**src/rtl/wave_gen.sv**
```systemverilog
// wave_gen: phase-accumulator test-signal source (square / sawtooth / triangle).
// A shadowed configuration swaps into the active registers at a period boundary.
module wave_gen #(
    parameter int PHASE_W = 32
) (
    input  logic               clk,
    input  logic               rst,
    input  logic               en,
    input  logic               cfg_valid,
    output logic               cfg_ready,
    input  logic [PHASE_W-1:0] cfg_inc,
    input  logic [1:0]         cfg_wave,
    input  logic [7:0]         cfg_duty,
    output logic [9:0]         data_out,
    output logic               data_valid,
    output logic               sync
);

    typedef enum logic [1:0] {
        WAVE_SQUARE = 2'd0,
        WAVE_SAW    = 2'd1,
        WAVE_TRI    = 2'd2,
        WAVE_OFF    = 2'd3
    } wave_e;

    localparam logic [7:0] DUTY_HALF = 8'd128;

    // Active configuration and phase
    logic [PHASE_W-1:0] acc;
    logic [PHASE_W-1:0] inc;
    wave_e              wave;
    logic [7:0]         duty;

    // Shadow configuration awaiting a period boundary
    logic [PHASE_W-1:0] sh_inc;
    wave_e              sh_wave;
    logic [7:0]         sh_duty;
    logic               pending;

    // Set on the carry edge so the sample of the wrapped phase carries sync
    logic               wrapped;

    logic [PHASE_W:0]   sum;
    logic               carry;
    logic               xfer;
    logic               apply_idle;
    logic               apply_carry;
    logic [7:0]         phase;
    logic [8:0]         tri_wide;
    logic [8:0]         sample;

    assign sum         = {1'b0, acc} + {1'b0, inc};
    assign carry       = sum[PHASE_W];
    assign cfg_ready   = !pending;
    assign xfer        = cfg_valid && !pending;
    assign apply_idle  = pending && (!en || inc == '0);
    assign apply_carry = pending && en && carry;
    assign phase       = acc[PHASE_W-1 -: 8];

    // Triangle folds in 9 bits; the falling half is 2*(255-p)+1, never above 255.
    always_comb begin
        // NOTE: defaults first, so every path assigns and no latch is inferred.
        sample   = 9'd0;
        tri_wide = phase[7] ? {8'd255 - phase, 1'b1} : {phase, 1'b0};
        case (wave)
            WAVE_SQUARE: sample = (phase < duty) ? 9'd255 : 9'd0;
            WAVE_SAW:    sample = {1'b0, phase};
            WAVE_TRI:    sample = tri_wide;
            default:     sample = 9'd0;
        endcase
    end

    always_ff @(posedge clk or negedge rst) begin
        if (!rst) begin
            acc     <= '0;
            inc     <= '0;
            wave    <= WAVE_SQUARE;
            duty    <= DUTY_HALF;
            sh_inc  <= '0;
            sh_wave <= WAVE_SQUARE;
            sh_duty <= DUTY_HALF;
            pending <= 1'b0;
            wrapped <= 1'b0;
        end else begin
            // NOTE: non-blocking assignments keep every read at the pre-edge value.
            if (apply_idle) begin
                acc     <= '0;
                wrapped <= 1'b0;
                inc     <= sh_inc;
                wave    <= sh_wave;
                duty    <= sh_duty;
                pending <= 1'b0;
            end else if (en) begin
                acc     <= sum[PHASE_W-1:0];
                wrapped <= carry;
                if (apply_carry) begin
                    inc     <= sh_inc;
                    wave    <= sh_wave;
                    duty    <= sh_duty;
                    pending <= 1'b0;
                end
            end

            // Accepted only while nothing is pending, so it never collides with an apply
            if (xfer) begin
                sh_inc  <= cfg_inc;
                sh_wave <= wave_e'(cfg_wave);
                sh_duty <= cfg_duty;
                pending <= 1'b1;
            end
        end
    end

    always_ff @(posedge clk or negedge rst) begin
        if (!rst) begin
            data_out   <= '0;
            data_valid <= 1'b0;
            sync       <= 1'b0;
        end else if (en) begin
            data_out   <= {1'b0, sample};
            data_valid <= 1'b1;
            sync       <= wrapped;
        end else begin
            data_valid <= 1'b0;
            sync       <= 1'b0;
        end
    end

endmodule

```
**config.mk**
```make
export PLATFORM = ihp-sg13g2
export DESIGN_NAME = wave_gen
export DESIGN_NICKNAME = d
export VERILOG_FILES = /design/src/rtl/wave_gen.sv
export SDC_FILE = /design/constraint.sdc
export NUM_CORES = 1
export LEC_CHECK = 0
export BUFFER_PORTS_ARGS = -buffer_cell sg13g2_buf_2
export CAP_MARGIN = 20
export CORE_MARGIN = 20
export CORE_UTILIZATION = 55
export CTS_CLUSTER_DIAMETER = 100
export DETAILED_ROUTE_END_ITERATION = 8
export PLACE_DENSITY = 0.8
export SLEW_MARGIN = 10
export SYNTH_ARGS = -nofsm -noshare
export SYNTH_HDL_FRONTEND = slang
export SYNTH_SLANG_ARGS = --single-unit
export TNS_END_PERCENT = 10
```
**constraint.sdc**
```tcl
create_clock -name clk -period 1.9 [get_ports clk]
set_clock_uncertainty 0.1 [all_clocks]
set_input_delay 0.285 -clock clk [delete_from_list [all_inputs] [get_ports clk]]
set_output_delay 0.285 -clock clk [all_outputs]
set_load 0.005 [all_outputs]
```
==> results.toml, run 1 <==
[logic_synthesis]
synth_top_area_share_pct = 44.9
synth_most_common_cell = "dfrbpq_1"
syn_avg_cell_area_um2 = 17.8
synth.area.top_cells = "dfrbpq_1, mux2_1, o21ai_1, buf_8, a21oi_1"
syn_area_mm2 = 0.0140
synth_top_flop_cell = "dfrbpq_1"
synth.distinct_cells = 43
synth.top_cells.by_count = "dfrbpq_1, mux2_1, o21ai_1, nor2_1, a21oi_1"
yosys_warnings = 1
yosys.area.top_type = "dfrbpq_1"
ys_seq_area_share_pct = 44.9
synthCells = 782
ys_ff_latch = 128

[drt]
drt_wl_total_um = 26600
wl_metal3_um = 11100
vias = 6529
vias_per_cell = 6.18
drt-initial-drc-count = 391
wire_per_inst_um = 25.2
drc_errors = 0
topRoutingLayerUsed = "Metal4"
ant_nets = 0
dr.pass1.iters = 4
wl_metal2_um = 14200
wl_metal4_um = 1290

[grt]
grt_first_pass_wirelength_um = 41700
track_usage_pct = 9.01
grt_pass1_vias = 6484
grt_max_degree = 17
overflow = 0
antenna_found_initial = 0

[layout]
area_growth_pct = 22.0
final_layout_size_suffix_gt1_share_pct = 18.6
multiInputGateArea_mm2 = 0.00620
insertedDiodeCount = 0
nFillCells = 1068
seqCellArea_mm2 = 0.00629
fin_nets = 1102
utilization_pct = 69.1

[power]
powerDensity_mw_per_mm2 = 972
clock_power_share_pct = 21.2
ir_worst_vdd_mv = 17.4
switching_power_w = 0.00504
pwr-share-seq_pct = 38.4
power_w = 0.0165
combPwrFrac_pct = 40.4
p_int_w = 0.0115
leakage_nw = 625
p_sw_share_pct = 30.5

[outcome]
status = "complete, but fails checks"
violations = "fanout limit, setup timing"

[clock_network]
clkTransAtPathRegs_ns = 0.02
cts_tree = "done"
cts.sinks = 128
cts.root.buffer_cell = "buf_8"
worstSkewPairLatency_ns = 0.37
htreeDepth = 5
clk_path_buf_depth = 3
cts_buffers = 49

[sta]
whs_ns = 0.0215
rsz0062_at_grt = "yes"
fin_ws_ns = -0.170
fin_crit_sh_pct = 109
layout_min_cycle_time_ns = 2.07
hold_viol = 0
finalSetupViolations = 53
maxSlewHeadroom_pct = 81.8
drv_fanout = 1
max_freq_ghz = 0.483
fin_tns_setup_ns = -6.01
tightest_slew_ns = 0.457
slew_violations = 0

[worst_setup_path]
path_class = "reg -> reg"
cp-start-kind = "register"
r2r_cells = 14
rrSetupSlack_ns = -0.17
cp.required_ns = 2.06
critPathArrivalTime_ns = 2.23
worstPathMaxFanout = 6
end_kind = "register"

[floorplan]
core_mm2 = 0.0246
io_pins = 59
initial_utilization_pct = 56.7
die_h_um = 199
fp-row-count = 41
taps = 0
die_w_um = 199
die_area_mm2 = 0.0397

[job]
max_cap_viol_count = 0

[worst_hold_path]
whs_path_depth = 2
hold_path.class = "in -> reg"

[placement]
place.gp.congestion = 0.502
post-place-ws_ns = -0.129
io_buffers = 56
dpl.hpwl_um = 19100
[path summary, 6_finish.rpt]
kind | from | to
worst min-delay path | cfg_inc[15] | sh_inc[15]
worst max-delay path | inc[1] | acc[29]
worst min register to register | data_out[1] | data_out[1]
max in group asynchronous | rst | inc[26]
min in group asynchronous | rst | sh_wave[1]
worst max register to register | inc[1] | acc[29]
[metal layers]
metal	vias up	track usage, %
Metal2	2910	23.3
Metal5	-	0
Metal4	0	0.214
Metal1	3393	-
Metal3	226	13.7
[logic make-up after synthesis]
family                    count (synthesis)  synth area share (%)
xor gates and xnor gates                 38                  3.95
and+or+nand+nor                         234                  15.7
buffers and inverters                   115                  11.2
other                                     1                0.0520
DFF                                     128                  44.9
AOI/OAI and AO/OA                       181                  13.1
muxes                                    85                  11.1
[sequential cells by signal, indices dropped and copies added (netlist names)]
register	count
sh_wave	2
sh_duty	8
pending	1
data_out	8
acc	32
wrapped	1
data_valid	1
sh_inc	32
inc	32
duty	8
wave	2
sync	1
[metrics by stage]
stage | std cells | instance area [um^2]
final | 1056 | 17000
after global routing | 1056 | 17000
after CTS | 1051 | 16900
after detailed placement | 955 | 14600
after global placement | 955 | 14600
after floorplan | 783 | 14000
[cells in the final DEF, fill, tap and decap left out, types with 9 or more instances in the layout]
cell type | netlist | routed
nor4_2 | 5 | 9
a21o_1 | 17 | 17
nand3_1 | 17 | 17
dfrbpq_1 | 128 | 115
dlygate4sd3_1 | 0 | 35
nand2_1 | 47 | 46
or3_1 | 9 | 9
buf_16 | 7 | 17
xor2_1 | 18 | 18
buf_2 | 1 | 86
buf_8 | 29 | 38
a22oi_1 | 22 | 22
o21ai_1 | 76 | 76
nor4_1 | 16 | 12
and2_1 | 15 | 14
buf_1 | 29 | 168
a21oi_1 | 50 | 48
xnor2_1 | 20 | 20
nor3_1 | 13 | 11
nand4_1 | 17 | 17
mux2_1 | 84 | 84
nor2_1 | 52 | 49
dfrbpq_2 | 0 | 13
or2_1 | 9 | 9
a221oi_1 | 11 | 11
inv_1 | 40 | 39
[power groups by stage]
| stage | registers [W] | logic (W) | clock network, W |
|---|---|---|---|
| 6_report | 0.00635 | 0.00669 | 0.00351 |
| 5_1_grt | 0.00647 | 0.00733 | 0.00366 |
| 4_1_cts | 0.00633 | 0.00649 | 0.00352 |
| 3_5_place_dp | 0.00631 | 0.00614 | 0 |
| 3_3_place_gp | 0.00628 | 0.00594 | 0 |
| 2_1_floorplan | 0.00601 | 0.00549 | 0 |
[cell type report]
cell class                      instances  share of cell area, %
Clock buffer                           51                   8.92
Inverter                               40                   1.29
Multi-Input combinational cell        538                   36.4
Sequential cell                       128                   37.0
Tie cell                                2                 0.0853
Timing Repair Buffer                  297                   16.3
[worst max-delay path: stages, from the launching register on]
cell and delay, ns:
dfrbpq_2 0.19, a22oi_1 0.13, nor4_2 0.06, o21ai_1 0.14, nand3_1 0.13, a221oi_1 0.21, o21ai_1 0.15, buf_2 0.14
o21ai_1 0.20, buf_1 0.12, buf_1 0.07, xnor2_1 0.10, o21ai_1 0.08, a22oi_1 0.11, inv_1 0.04
[timing repair]
item                       CTS  global route
gates resized for setup     19            23
setup buffers               13             7
hold endpoints to repair    32             3
hold buffers                32             3
pin swaps                   19            26
setup endpoints to repair   71            82
Power figures use the tool's default switching activity.
==> inputs of run 2 (changes only) <==
- CORE_UTILIZATION: 55 -> 40
- PLACE_DENSITY: 0.8 -> 0.61
==> run 2 against run 1 <==
  * Flip-flop and latch count unchanged
  * The run still ends with fanout limit, setup timing unresolved
  * Final area up 1.3%
  * Clock power down 1%
  * Largest power group unchanged
  * Utilization down 18 points
  * Routed wire length down 1.7%
  * Cell count up 2.4%
  * Non-clock buffer count up 27
  * Via count down 4.1%
  * Combinational power up 0.6%
==> results.toml, run 2 (synthesis gave the netlist of run 1 again) <==
[drt]
ant_nets = 0
wire_per_inst_um = 24.2
drt-initial-drc-count = 308
vias_per_cell = 5.79
drc_errors = 0
vias = 6259
drt_wl_total_um = 26200
dr.pass1.iters = 4

[grt]
grt_max_degree = 17
grtUsagemetal2_pct = 16.7
busiest_layer = "Metal2"
grt_use_metal4_pct = 0.120
grt_first_pass_wirelength_um = 41100
overflow = 0
grt_pass1_vias = 6508
track_usage_pct = 6.82
metal3_usage_pct = 11.1
antenna_found_initial = 0

[worst_hold_path]
hold_path.class = "in -> reg"
whs_path_depth = 2

[clock_network]
htreeDepth = 5
cts.sinks = 128
worstSkewPairLatency_ns = 0.38
cts_tree = "done"
cts_buffers = 49
clk_path_buf_depth = 3
clkTransAtPathRegs_ns = 0.02
cts.root.buffer_cell = "buf_8"

[layout]
top_regs = "acc: 32 flops, inc: 32 flops, sh_inc: 32 flops"
stdcell_area_mm2 = 0.0172
layout_common_cells = "buf_1, dfrbpq_1, mux2_1"
area_growth_pct = 23.5
final_layout_size_suffix_gt1_share_pct = 17.2
final_common_cell = "buf_1"
fin_nets = 1129
insertedDiodeCount = 0

[job]
max_cap_viol_count = 0

[sta]
slew_violations = 0
layout_min_cycle_time_ns = 2.15
drv_fanout = 1
maxSlewHeadroom_pct = 81.4
finalSetupViolations = 66
hold_viol = 0
fin_crit_sh_pct = 113
fin_ws_ns = -0.247
max_freq_ghz = 0.466
rsz0062_at_grt = "yes"
tightest_slew_ns = 0.465

[outcome]
status = "complete, but fails checks"
violations = "fanout limit, setup timing"

[floorplan]
die_h_um = 227
die_w_um = 227
fp-row-count = 48
core_mm2 = 0.0338
die_area_mm2 = 0.0514
io_pins = 59
initial_utilization_pct = 41.3
taps = 0

[worst_setup_path]
cp-start-kind = "register"
cp.required_ns = 2.04
critPathArrivalTime_ns = 2.29
end_kind = "register"
r2r_cells = 16
worstPathMaxFanout = 4
path_class = "reg -> reg"

[power]
powerDensity_mw_per_mm2 = 956
leakage_nw = 1160
power_w = 0.0165
ir_worst_vdd_mv = 17.5

[placement]
io_buffers = 56
dpl.hpwl_um = 19600
post-place-ws_ns = -0.215
place.gp.congestion = 0.488
place_area_mm2 = 0.0148
run 2: cell count changes in the layout (fill, tap and decap cells not counted), moves of 2 or more:
cell           previous run  this run
nor4_1                   12        14
dlygate4sd3_1            35        40
buf_8                    38        42
nor4_2                    9         7
buf_4                     4         6
dfrbpq_1                115       119
buf_1                   168       191
dfrbpq_2                 13         9
buf_2                    86        78
run 2: repair_timing:
| action | 4_1_cts | 5_1_grt |
|---|---|---|
| pin swaps | 27 | 19 |
| endpoints found under the setup margin | 65 | 83 |
| cloned | 0 | 0 |
| hold buffers | 39 | 1 |
| setup buffers | 18 | 6 |
| endpoints found under the hold margin | 39 | 1 |
| resized for setup | 20 | 11 |
run 2: critical path, stage by stage (launching register included):
cell	delay, ns
dfrbpq_2	0.18
buf_1	0.08
nor2_2	0.08
nor4_2	0.07
o21ai_1	0.15
nand3_1	0.14
a221oi_1	0.18
buf_2	0.13
o21ai_1	0.06
buf_2	0.10
buf_1	0.08
buf_8	0.08
o21ai_1	0.10
a221oi_1	0.12
or3_2	0.21
a21o_1	0.12
nand3_1	0.03
run 2: path summary, 6_finish.rpt:
check	to	slack [ns]	startpoint
hold reg to reg	data_out[2]	0.20	data_out[2]
min in group asynchronous	sh_duty[0]	0.05	rst
setup reg to reg	acc[25]	-0.25	acc[1]
setup / recovery	acc[25]	-0.25	acc[1]
hold / removal	sh_inc[16]	0.02	cfg_inc[16]
max in group asynchronous	inc[17]	1.09	rst
run 2: area by class of cell:
cell class / count / area [um^2]
fill: 1910 / 16500
sequential: 128 / 6290
multi-input combinational: 538 / 6170
timing repair buffer: 324 / 3050
clock buffer: 49 / 1500
inverter: 40 / 220
tie: 2 / 14.5
run 2: power by group:
group          switching [W]  internal (W)
sequential          0.000684       0.00560
clock               0.000982       0.00249
combinational        0.00323       0.00350
run 2: per-stage QoR:
stage / instances / setup TNS, ns / utilization, % / hold slack (ns)
6_report: 1081 / -10.76 / 51.0 / 0.0217
5_1_grt: 1081 / -21.53 / 51.0 / 0.0160
4_1_cts: 1075 / -5.26 / 50.8 / 0.000554
3_5_place_dp: 969 / -8.66 / 43.7 / 0.198
3_3_place_gp: 969 / -5.70 / 43.7 / 0.194
2_1_floorplan: 783 / -2.35 / - / 0.161
run 2: metal layers:
| layer | routed length (um) | share of wire [%] |
|---|---|---|
| Metal5 | 0 | 0 |
| Metal4 | 687 | 2.6 |
| Metal3 | 11600 | 44 |
| Metal2 | 13900 | 53 |
==> inputs of run 3 (changes only) <==
- CTS_BUF_LIST: unset -> sg13g2_buf_8
- MAX_ROUTING_LAYER: unset -> Metal4
==> run 3 against run 2 <==
  * Via count fell by 0.88%
  * Routed wire length fell by 0.83%
  * Final area down 5.5%
  * Cell count fell by 3.4%
  * First-iteration DRC count shrank 13%
  * Highest routed layer unchanged
  * Die area is the same
  * Maximum frequency down 1.5%
  * Clock-buffer cell count unchanged
  * The flow still finishes with violations (fanout limit, setup timing)
  * Global-route usage increased by 2.5 points
  * Critical path depth grew 1
==> results.toml, run 3 (synthesis gave the netlist of run 1 again) <==
[outcome]
status = "complete, but fails checks"
violations = "fanout limit, setup timing"

[layout]
fin_nets = 1092
nFillCells = 1999
area_growth_pct = 16.7
top_regs = "acc: 32 flops, inc: 32 flops, sh_inc: 32 flops"
final_common_cell = "buf_1"
final_layout_size_suffix_gt1_share_pct = 18.4
insertedDiodeCount = 0
layout_common_cells = "buf_1, dfrbpq_1, mux2_1"

[clock_network]
htreeDepth = 5
cts_tree = "done"
cts.sinks = 128
cts_buffers = 49
cts.hold.buffers_added = 0
cts.root.buffer_cell = "buf_8"
worstSkewPairLatency_ns = 0.31
clkTransAtPathRegs_ns = 0.02
clk_path_buf_depth = 3

[drt]
vias = 6204
drc_errors = 0
ant_nets = 0
dr.pass1.iters = 5
wl_metal2_um = 13700
wl_metal3_um = 11700
vias_per_cell = 5.94
wl_metal4_um = 597
drt_wl_total_um = 26000
drt-initial-drc-count = 269
wire_per_inst_um = 24.9

[sta]
maxSlewHeadroom_pct = 83.2
slew_violations = 0
rsz0062_at_grt = "yes"
tightest_slew_ns = 0.420
fin_ws_ns = -0.280
finalSetupViolations = 60
drv_fanout = 1
hold_viol = 0
fin_tns_setup_ns = -12.30
layout_min_cycle_time_ns = 2.18
fin_crit_sh_pct = 115
max_freq_ghz = 0.459

[worst_setup_path]
worstPathCellList = "buf_1 > nor2_2 > nor4_2 > o21ai_1 > nand3_1 > a221oi_1 > buf_2 > o21ai_1 > buf_2 > nor2_2 > a21o_2 > nand2_2 > a22oi_1 > buf_2 > buf_8 > buf_8 > mux2_1"
worstPathMaxFanout = 8
cp.required_ns = 1.98
critical_path.top_delay_family = "buffers and inverters"
worst-path-buf-inv = 6
cp-start-kind = "register"
crit_slowest_cell = "dfrbpq_2"
critPathArrivalTime_ns = 2.26
path_class = "reg -> reg"
end_kind = "register"
path_common_cell = "buf_2"
cpPeakStageDelay_ns = 0.18

[grt]
overflow = 0
grt_pass1_vias = 6416
track_usage_pct = 9.33
antenna_found_initial = 0
grt_first_pass_wirelength_um = 40500
grt_max_degree = 17

[floorplan]
die_area_mm2 = 0.0514
fp-row-count = 48
die_w_um = 227
io_pins = 59
die_h_um = 227
taps = 0
core_mm2 = 0.0338
initial_utilization_pct = 41.3

[placement]
io_buffers = 56
place.gp.congestion = 0.604
dpl.hpwl_um = 19600

[job]
max_cap_viol_count = 0

[worst_hold_path]
hold_path.class = "in -> reg"
==> run 3: cell count changes in the layout (fill, tap and decap cells not counted), sizes merged <==
cell,before,now
dlygate4sd3,40,0
buf,333,336
==> run 3: worst paths after layout <==
check | from | to | slack, ns | cells after the start
max reg2reg | inc[1] | duty[1] | -0.28 | 17
min reg2reg | data_out[3] | data_out[3] | 0.21 | 2
max | inc[1] | duty[1] | -0.28 | 17
min | cfg_inc[15] | sh_inc[15] | 0.07 | 2
min in group asynchronous | rst | sh_duty[0] | 0.12 | 1
max in group asynchronous | rst | inc[15] | 0.99 | 3
==> run 3: area by class of cell <==
cell class	count	area, um^2	area share [%]
multi-input combinational	538	6200	38.0
sequential	128	6290	38.6
timing repair buffer	287	2410	14.8
clock buffer	49	1160	7.10
inverter	40	220	1.35
tie	2	14.5	0.0891
==> run 3: metrics by stage <==
stage	std cells	util, %	setup WS, ns	hold slack (ns)	area (um^2)
4_1_cts	1037	47.9	-0.131	0.0364	16200
5_1_grt	1044	48.2	-0.386	0.0219	16300
6_report	1044	48.2	-0.280	0.0679	16300
2_1_floorplan	783	-	-0.0588	0.161	14000
3_5_place_dp	969	43.7	-0.215	0.198	14800
3_3_place_gp	969	43.7	-0.172	0.194	14800
==> run 3: timing repair <==
action / CTS / global route
setup endpoints to repair: 65 / 83
setup buffers: 19 / 8
pin swaps: 27 / 23
resized for setup: 25 / 12
==> run 3: layer usage <==
layer	part of all wire, %	GRT usage [%]	up-vias
Metal5	0	-	-
Metal4	2.3	0.120	0
Metal3	45	11.1	95
Metal2	53	16.2	2749
Metal1	-	-	3360
==> run 3: worst reg2reg max path: stages (launching register included) <==
cell and delay (ns):
dfrbpq_2 0.18, buf_1 0.09, nor2_2 0.09, nor4_2 0.06
o21ai_1 0.15, nand3_1 0.14, a221oi_1 0.18, buf_2 0.13
o21ai_1 0.06, buf_2 0.10, nor2_2 0.05, a21o_2 0.08
nand2_2 0.05, a22oi_1 0.14, buf_2 0.13, buf_8 0.09
buf_8 0.09, mux2_1 0.16
Power of run 3 is not shown: default switching activity piles up to over one toggle a cycle in this logic, so the estimate is an artifact.
